**config.mk**
```make
export PLATFORM = asap7
export DESIGN_NAME = mem_arbiter_flat
export DESIGN_NICKNAME = d
export VERILOG_FILES = /design/src/rtl/mem_arbiter_if.sv /design/src/rtl/mem_arbiter.sv /design/src/flat_wrapper.sv
export SDC_FILE = /design/constraint.sdc
export NUM_CORES = 1
export LEC_CHECK = 0
export BUFFER_PORTS_ARGS = -buffer_cell BUFx2_ASAP7_75t_R
export CAP_MARGIN = 15
export CORE_AREA = 1 1 45.9 46.1
export CORNER = BC
export CTS_CLUSTER_DIAMETER = 40
export DETAILED_ROUTE_END_ITERATION = 16
export DIE_AREA = 0 0 46.9 47.1
export PLACE_DENSITY_LB_ADDON = 0.2
export SLEW_MARGIN = 25
export SYNTH_ARGS = -nofsm -noshare
export SYNTH_HDL_FRONTEND = slang
export SYNTH_SLANG_ARGS = --single-unit
```
**constraint.sdc**
```tcl
# times in ps, capacitances in fF
create_clock -name clk -period 320 [get_ports clk]
set_input_delay 32 -clock clk [delete_from_list [all_inputs] [get_ports clk]]
set_output_delay 32 -clock clk [all_outputs]
set_load 5 [all_outputs]
```
**src/rtl/mem_arbiter_if.sv**
```systemverilog
// Bundle between cache clients, the line arbiter and the cacheline adaptor.
// slave is the arbiter's view; master is the view of whatever surrounds it.
interface mem_arbiter_if #(
    parameter int NUM_CH = 2,
    parameter int LINE_W = 256,
    parameter int ADDR_W = 32
);
    localparam int ID_W = $clog2(NUM_CH);

    logic [NUM_CH*ADDR_W-1:0] ch_addr;
    logic [NUM_CH*LINE_W-1:0] ch_wdata;
    logic [NUM_CH-1:0]        ch_read;
    logic [NUM_CH-1:0]        ch_write;
    logic [LINE_W-1:0]        ch_rdata;
    logic [NUM_CH-1:0]        ch_resp;
    logic [ADDR_W-1:0]        mem_addr;
    logic [LINE_W-1:0]        mem_wdata;
    logic                     mem_read;
    logic                     mem_write;
    logic [LINE_W-1:0]        mem_rdata;
    logic                     mem_resp;
    logic [ID_W-1:0]          grant_id;
    logic                     busy;

    modport slave (
        input  ch_addr, ch_wdata, ch_read, ch_write, mem_rdata, mem_resp,
        output ch_rdata, ch_resp, mem_addr, mem_wdata, mem_read, mem_write,
               grant_id, busy
    );

    modport master (
        output ch_addr, ch_wdata, ch_read, ch_write, mem_rdata, mem_resp,
        input  ch_rdata, ch_resp, mem_addr, mem_wdata, mem_read, mem_write,
               grant_id, busy
    );
endinterface

```
**src/rtl/mem_arbiter.sv**
```systemverilog
// N-channel cache-line arbiter onto a single memory line port; the grant is
// held for a whole transaction, fixed-priority (MODE 0) or round-robin (MODE 1).
module mem_arbiter #(
    parameter int NUM_CH = 2,
    parameter int LINE_W = 256,
    parameter int ADDR_W = 32,
    parameter int MODE   = 0
) (
    input logic         clk,
    input logic         rst,
    mem_arbiter_if.slave bus
);
    localparam int              ID_W = $clog2(NUM_CH);
    localparam logic [ID_W:0]   NCH  = (ID_W+1)'(NUM_CH);
    localparam logic [ID_W-1:0] LAST = ID_W'(NUM_CH - 1);

    typedef enum logic {IDLE, BUSY} state_e;

    state_e            state_q;
    logic [ID_W-1:0]   rr_ptr_q;
    logic [ID_W-1:0]   grant_q;
    logic [ADDR_W-1:0] addr_q;
    logic [LINE_W-1:0] wdata_q;
    logic              read_q;
    logic              write_q;

    logic [NUM_CH-1:0] req;
    logic [ID_W-1:0]   start;
    logic [ID_W:0]     scan;
    logic [ID_W-1:0]   win;
    logic              win_vld;
    logic [ADDR_W-1:0] sel_addr;
    logic [LINE_W-1:0] sel_wdata;
    logic              sel_write;
    logic              resp_fire;

    assign req   = bus.ch_read | bus.ch_write;
    assign start = (MODE == 1) ? rr_ptr_q : '0;

    // Circular scan from start; the extra bit in scan absorbs the wrap.
    always_comb begin
        win_vld = 1'b0;
        win     = '0;
        scan    = '0;
        for (int unsigned k = 0; k < NUM_CH; k++) begin
            scan = {1'b0, start} + (ID_W+1)'(k);
            if (scan >= NCH) scan = scan - NCH;
            if (!win_vld && req[scan[ID_W-1:0]]) begin
                win_vld = 1'b1;
                win     = scan[ID_W-1:0];
            end
        end
    end

    always_comb begin
        sel_addr  = '0;
        sel_wdata = '0;
        sel_write = 1'b0;
        for (int unsigned i = 0; i < NUM_CH; i++) begin
            if (win == ID_W'(i)) begin
                sel_addr  = bus.ch_addr[i*ADDR_W +: ADDR_W];
                sel_wdata = bus.ch_wdata[i*LINE_W +: LINE_W];
                sel_write = bus.ch_write[i];
            end
        end
    end

    always_ff @(posedge clk or negedge rst) begin
        if (!rst) begin
            state_q  <= IDLE;
            rr_ptr_q <= '0;
            grant_q  <= '0;
            addr_q   <= '0;
            wdata_q  <= '0;
            read_q   <= 1'b0;
            write_q  <= 1'b0;
        end else begin
            case (state_q)
                IDLE: begin
                    if (win_vld) begin
                        state_q <= BUSY;
                        grant_q <= win;
                        addr_q  <= sel_addr;
                        wdata_q <= sel_wdata;
                        write_q <= sel_write;
                        read_q  <= !sel_write;
                    end
                end
                BUSY: begin
                    if (bus.mem_resp) begin
                        state_q <= IDLE;
                        read_q  <= 1'b0;
                        write_q <= 1'b0;
                        if (MODE == 1)
                            rr_ptr_q <= (grant_q == LAST) ? '0 : grant_q + 1'b1;
                    end
                end
                default: state_q <= IDLE;
            endcase
        end
    end

    assign resp_fire = (state_q == BUSY) && bus.mem_resp;

    always_comb begin
        bus.ch_resp = '0;
        for (int unsigned i = 0; i < NUM_CH; i++)
            bus.ch_resp[i] = resp_fire && (grant_q == ID_W'(i));
    end

    assign bus.ch_rdata  = bus.mem_rdata;
    assign bus.mem_addr  = addr_q;
    assign bus.mem_wdata = wdata_q;
    assign bus.mem_read  = read_q;
    assign bus.mem_write = write_q;
    assign bus.grant_id  = grant_q;
    assign bus.busy      = (state_q == BUSY);
endmodule

```
**src/flat_wrapper.sv**
```systemverilog
// flat-port wrapper written by rule: the top's interface ports become plain ports
module mem_arbiter_flat 
#(
    parameter int NUM_CH = 2,
    parameter int LINE_W = 256,
    parameter int ADDR_W = 32,
    parameter int MODE   = 0
)
  (clk, rst, bus_ch_addr, bus_ch_wdata, bus_ch_read, bus_ch_write, bus_mem_rdata, bus_mem_resp, bus_ch_rdata, bus_ch_resp, bus_mem_addr, bus_mem_wdata, bus_mem_read, bus_mem_write, bus_grant_id, bus_busy);
  mem_arbiter_if #(.NUM_CH(NUM_CH), .LINE_W(LINE_W), .ADDR_W(ADDR_W)) bus_i ();
  input logic clk;
  input logic rst;
  input wire logic [$bits(bus_i.ch_addr)-1:0] bus_ch_addr;
  input wire logic [$bits(bus_i.ch_wdata)-1:0] bus_ch_wdata;
  input wire logic [$bits(bus_i.ch_read)-1:0] bus_ch_read;
  input wire logic [$bits(bus_i.ch_write)-1:0] bus_ch_write;
  input wire logic [$bits(bus_i.mem_rdata)-1:0] bus_mem_rdata;
  input wire logic [$bits(bus_i.mem_resp)-1:0] bus_mem_resp;
  output wire logic [$bits(bus_i.ch_rdata)-1:0] bus_ch_rdata;
  output wire logic [$bits(bus_i.ch_resp)-1:0] bus_ch_resp;
  output wire logic [$bits(bus_i.mem_addr)-1:0] bus_mem_addr;
  output wire logic [$bits(bus_i.mem_wdata)-1:0] bus_mem_wdata;
  output wire logic [$bits(bus_i.mem_read)-1:0] bus_mem_read;
  output wire logic [$bits(bus_i.mem_write)-1:0] bus_mem_write;
  output wire logic [$bits(bus_i.grant_id)-1:0] bus_grant_id;
  output wire logic [$bits(bus_i.busy)-1:0] bus_busy;
  assign bus_i.ch_addr = bus_ch_addr;
  assign bus_i.ch_wdata = bus_ch_wdata;
  assign bus_i.ch_read = bus_ch_read;
  assign bus_i.ch_write = bus_ch_write;
  assign bus_i.mem_rdata = bus_mem_rdata;
  assign bus_i.mem_resp = bus_mem_resp;
  assign bus_ch_rdata = bus_i.ch_rdata;
  assign bus_ch_resp = bus_i.ch_resp;
  assign bus_mem_addr = bus_i.mem_addr;
  assign bus_mem_wdata = bus_i.mem_wdata;
  assign bus_mem_read = bus_i.mem_read;
  assign bus_mem_write = bus_i.mem_write;
  assign bus_grant_id = bus_i.grant_id;
  assign bus_busy = bus_i.busy;
  mem_arbiter #(.NUM_CH(NUM_CH), .LINE_W(LINE_W), .ADDR_W(ADDR_W), .MODE(MODE)) u_core (.clk(clk), .rst(rst), .bus(bus_i));
endmodule
```
==> reports/qor.yml, run 1 <==
cellInternalPower_mw: 3.595
first_pass_iters: 4
path_clk_slew_ps: 13
min_path_type: "in -> reg"
outcome: "complete, but fails checks"
fill_cells: 8655
violations: "hold timing"
finalCritPeriodShare_pct: 86.65
endpoint_kind: "register"
nets: 4113
power_density_mw_per_mm2: 14900
drt_iter0_drc: 568
viasPerCell: 6.300
dieArea_mm2: 0.002209
fin_skew_ps: 9.893
grt_pass1_vias: 18780
holdWs_ps: -9.789
switching_share_pct: 33.84
slowest_delay_ps: 68
hold_viol_final: 153
die_h_um: 47.10
grt_pass1_wl_um: 15980
place_hpwl_um: 10310
post_cts_resize_count: 0
portBuffers: 876
fin_tns_setup_ps: 0
fin_ws_ps: 42.73
h-tree-depth: 1
crit_path_start_kind: "register"
dpl-instance-area_um2: 271.2
finalWirelength_um: 12800
synth_top_area_share_pct: 54.32
vias: 23330
core_area_mm2: 0.002011
cts_num_sinks: 292
cts_buffers: 20
drtAntennaViolNets: 0
wl_m4_um: 2241
wl_m2_um: 4235
synthArstFlopShare_pct: 100.0
p_seq_share_pct: 30.3
ys_types: 19
finalCriticalPeriod_ps: 277.3
setup_violations: 0
cts_max_path_buffers: 3
mostFrequentLayoutCell: "BUFx2"
crit_fanout: 37
drc: 0
grt_start_max_net_pins: 48
gp_congestion: 0.5764
place_ws_ps: 59.93
crit_type: "reg -> reg"
final_cell_mix: "BUFx2 (2013), INVx1 (293), DFFASRHQNx1 (292), TIEHIx1 (292), OA222x2 (288)"
synth.largest_area_cell: "DFFASRHQNx1"
syn_avg_cell_area_um2: 0.1638
ys_seq_elements: 292
wl_per_cell_um: 3.457
yosysWarnings: 1
start_util_pct: 10.13
ios: 1389
wl_m3_um: 5226
cp_slowest_cell: "DFFASRHQNx1"
fmaxAchievable_ghz: 3.607
insertion_delay_ps: 68
syn_inst: 1244
worstPathRequired_ps: 371
netSwitchingPower_mw: 1.839
p_clk_share_pct: 27.9
maxCapViolCount: 0
cts_tree: "built"
drive_gt1_share_pct: 72.95
cts_setup_buffers: 0
die_x_um: 46.90
power_frac_comb_pct: 41.8
vdd_drop_max_uv: 4994
clockRootBuffer: "BUFx16f"
synth_area_leaders: "DFFASRHQNx1 (54%), OA222x2 (25%), BUFx2 (11%), INVx1 (6.3%), BUFx6f (1.6%)"
post-route-util_pct: 18.14
grt_remaining_overflow: 0
grt_usage_pct: 6.484
antenna_cells: 0
slew_headroom_pct: 43.76
rows: 166
crit_path_cell_trace: "NAND3x2 -> BUFx6f -> BUFx6f -> OA222x2 -> BUFx2"
ys_seq_area_share_pct: 54.32
rsz0062_at_grt: "no"
crit_top_cell: "BUFx6f"
synth_area_um2: 203.8
tightest_slew_ps: 180.0
p_leak_nw: 175.2
syn_to_final_growth_pct: 79.00
crit_arrival_ps: 328
final_max_slew_viol_count: 0
fin_area_um2: 364.8
holdBufCountCts: 516
synth-main-ff-cell: "DFFASRHQNx1"
-- metrics by stage --
stage	power, mW	cells
2_1_floorplan	2.924	1535
3_3_place_gp	3.507	2534
3_5_place_dp	3.505	2534
4_1_cts	5.286	3085
5_1_grt	5.650	3703
6_report	5.434	3703
-- power groups by stage --
stage / logic [mW] / registers [mW] / clock network (mW)
floorplan: 1.26 / 1.67 / 0
global placement: 1.83 / 1.68 / 0
detailed placement: 1.83 / 1.67 / 0
CTS: 2.08 / 1.65 / 1.56
global route: 2.40 / 1.65 / 1.60
finish: 2.27 / 1.65 / 1.52
-- synth_stat cells, types with 2 or more instances --
cell type,count
BUFx3,16
NAND2x1,2
INVx1,293
OA222x2,288
BUFx6f,22
OA21x2,2
BUFx2,311
DFFASRHQNx1,292
AO21x1,2
OAI21x1,2
NOR2x1,2
OR2x6,2
AND3x1,4
-- worst max-delay path: cells and delay by family (launching register included) --
| family | cells | cell delay [ps] |
|---|---|---|
| simple gates | 1 | 48 |
| buf+inv | 3 | 73 |
| flops | 1 | 68 |
| compound gates | 1 | 26 |
-- cells by family after synthesis --
family,synth area share (%)
buffers and inverters,19.86
AOI/OAI and AO/OA,25.03
DFF,54.32
and+or+nand+nor,0.7727
other,0.02146
-- flip-flops by register name, summed over array words and instances, names as in the netlist --
name,flops
u_core.bus.mem_addr,32
u_core.bus.mem_write,1
u_core.bus.mem_read,1
u_core.bus.grant_id,1
u_core.bus.busy,1
u_core.bus.mem_wdata,256
-- path summary, 6_finish.rpt --
kind	startpoint	end	slack (ps)	cells after the start
worst max register to register	u_core.bus.busy	u_core.bus.mem_wdata[208]	43	5
worst min-delay path	bus_ch_wdata[144]	u_core.bus.mem_wdata[144]	-10	3
worst max-delay path	u_core.bus.busy	u_core.bus.mem_wdata[208]	43	5
worst min register to register	u_core.bus.grant_id	u_core.bus.grant_id	45	1
max in group asynchronous	rst	u_core.bus.mem_wdata[112]	236	4
min in group asynchronous	rst	u_core.bus.mem_wdata[115]	18	4
-- layout make-up --
class | instances | area [um2] | share of cell area (%)
Clock buffer | 29 | 9.944 | 2.726
Clock inverter | 6 | 0.9477 | 0.2598
Inverter | 293 | 12.82 | 3.513
Multi-Input combinational cell | 307 | 52.58 | 14.41
Sequential cell | 292 | 110.7 | 30.34
Tap cell | 416 | 12.13 | 3.325
Tie cell | 292 | 12.77 | 3.501
Timing Repair Buffer | 2068 | 152.9 | 41.92
-- routing by layer --
metal,track usage (%),part of all wire [%],vias up
M5,2.205,6.1,258
M7,0,0.023,-
M6,1.660,2.5,30
M1,-,-,8028
M3,11.12,41,1744
M4,5.813,18,805
M2,12.20,33,12460
No activity file was read; power rests on OpenSTA's default activity.
==> run 2: changes to the inputs <==
--- a/config.mk
+++ b/config.mk
@@ -13,6 +13,7 @@
 export DETAILED_ROUTE_END_ITERATION = 16
 export DIE_AREA = 0 0 46.9 47.1
 export PLACE_DENSITY_LB_ADDON = 0.2
+export RECOVER_POWER = 50
 export SLEW_MARGIN = 25
 export SYNTH_ARGS = -nofsm -noshare
 export SYNTH_HDL_FRONTEND = slang
==> run 2 against run 1 <==
The run still ends with hold timing unresolved. Cell count unchanged. Sequential cell count unchanged. Combinational power about the same. Count of clock-buffer cells in the layout unchanged. Fmax down 0.42%. Largest cell class unchanged. Highest routed layer unchanged.
==> reports/qor.yml, run 2 (synthesized netlist as in run 1, its figures left out) <==
outcome: "complete, but fails checks"
grt_pass1_vias: 18780
r2r-start: "u_core.bus.busy"
vias: 23330
cts_max_path_buffers: 3
rows: 166
portBuffers: 876
drt_iter0_drc: 565
die_h_um: 47.10
rsz0062_at_grt: "no"
slowest_delay_ps: 68
tightest_slew_ps: 183.9
viasPerCell: 6.300
grt_usage_pct: 6.484
worstPathRequired_ps: 371
grt_start_max_net_pins: 48
insertion_delay_ps: 68
grt_pass1_wl_um: 15980
die_x_um: 46.90
min-delay-start: "bus_ch_wdata[144]"
nets: 4113
p_leak_nw: 174.7
power_density_mw_per_mm2: 14910
syn_to_final_growth_pct: 78.81
finalWirelength_um: 12800
crit_arrival_ps: 329
h-tree-depth: 1
path_clk_slew_ps: 13
cts_tree: "built"
dieArea_mm2: 0.002209
mostFrequentLayoutCell: "BUFx2"
clockRootBuffer: "BUFx16f"
ios: 1389
layoutNonFillerInstCount: 3703
cp_slowest_cell: "DFFASRHQNx1"
cts_buffers: 20
core_area_mm2: 0.002011
wl_per_cell_um: 3.457
finalCritPeriodShare_pct: 87.01
drive_gt1_share_pct: 72.95
min_to: "u_core.bus.mem_wdata[144]"
endpoint_kind: "register"
hold_depth: 3
cts_setup_buffers: 0
fin_tns_setup_ps: 0
violations: "hold timing"
largest_reg_flops: 256
grt_remaining_overflow: 0
crit_fanout: 37
dp_cells: 2534
worst-r2r-setup-slack_ps: 42
holdWs_ps: -9.807
post-route-util_pct: 18.12
drc: 0
maxCapViolCount: 0
min_path_type: "in -> reg"
drtAntennaViolNets: 0
slew_headroom_pct: 42.54
final_cell_mix: "BUFx2 (2023), INVx1 (293), DFFASRHQNx1 (292), TIEHIx1 (292), OA222x2 (288)"
fmaxAchievable_ghz: 3.591
antenna_cells: 0
crit_path_cell_trace: "NAND3x2 -> BUFx6f -> BUFx6f -> OA222x2 -> BUFx2"
crit_path_start_kind: "register"
first_pass_iters: 4
final_max_slew_viol_count: 0
ff2ff_path_depth: 5
post_cts_resize_count: 0
setup_violations: 0
finalCriticalPeriod_ps: 278.4
hold_viol_final: 152
crit_top_cell: "BUFx6f"
fin_skew_ps: 9.909
place_hpwl_um: 10310
start_util_pct: 10.13
r2r_end: "u_core.bus.mem_wdata[208]"
cts_num_sinks: 292
gp_congestion: 0.5764
crit_type: "reg -> reg"
vdd_drop_max_uv: 4990
-- run 2: cell count changes in the layout (fill, tap and decap cells not counted) --
cell,delta
BUFx3,-6
BUFx2,+10
BUFx6f,-4
-- run 2: worst max-delay path by stage --
stage / depth (start not counted) / slack [ps] / end / start
2_1_floorplan: 6 / 158 / u_core.bus.mem_wdata[126] / u_core.bus.busy
3_3_place_gp: 4 / 63 / u_core.bus.mem_wdata[220] / u_core.bus.busy
3_5_place_dp: 4 / 60 / u_core.bus.mem_wdata[220] / u_core.bus.busy
4_1_cts: 4 / 47 / u_core.bus.mem_wdata[220] / u_core.bus.busy
5_1_grt: 5 / 16 / u_core.bus.mem_wdata[220] / u_core.bus.busy
6_report: 5 / 42 / u_core.bus.mem_wdata[208] / u_core.bus.busy
-- run 2: routing by layer --
layer	vias up	global-route usage, %	routed length [um]
M6	30	1.660	314
M1	8028	-	-
M5	258	2.205	769
M3	1729	11.12	5233
M2	12490	12.20	4241
M4	796	5.813	2238
M7	-	0	3
-- run 2: layout make-up --
class	instances	area [um2]
inverters	293	12.82
multi-input cells	307	52.58
flip-flops and latches	292	110.7
well taps	416	12.13
repair buffers	2068	152.5
tie cells	292	12.77
clock buffers	29	9.944
clock inverters	6	0.9477
fillers	8657	1647
-- run 2: repair_timing --
| item | 4_1_cts | 5_1_grt |
|---|---|---|
| hold buffers | 516 | 618 |
| setup endpoints to repair | 0 | 0 |
| hold endpoints to repair | 349 | 291 |
-- run 2: worst max-delay path, delay by kind of cell, from the launching register on --
family / cells / cell delay (ps)
AOI/OAI and AO/OA: 1 / 26
and+or+nand+nor: 1 / 48
buffers and inverters: 3 / 73
DFF: 1 / 68
-- run 2: stage by stage --
| step | setup WS [ps] | total power [mW] | instance area (um2) |
|---|---|---|---|
| after floorplan | 157.5 | 2.924 | 216.5 |
| after global placement | 63.47 | 3.507 | 271.2 |
| after CTS | 47.35 | 5.286 | 319.7 |
| after detailed placement | 59.93 | 3.505 | 271.2 |
| final | 41.56 | 5.431 | 364.4 |
| after global routing | 15.79 | 5.649 | 364.4 |
-- run 2: power by group --
group | switching, mW | internal (mW) | total [mW]
combinational | 1.19 | 1.08 | 2.27
clock | 0.578 | 0.936 | 1.51
sequential | 0.0727 | 1.57 | 1.65
total | 1.84 | 3.59 | 5.43
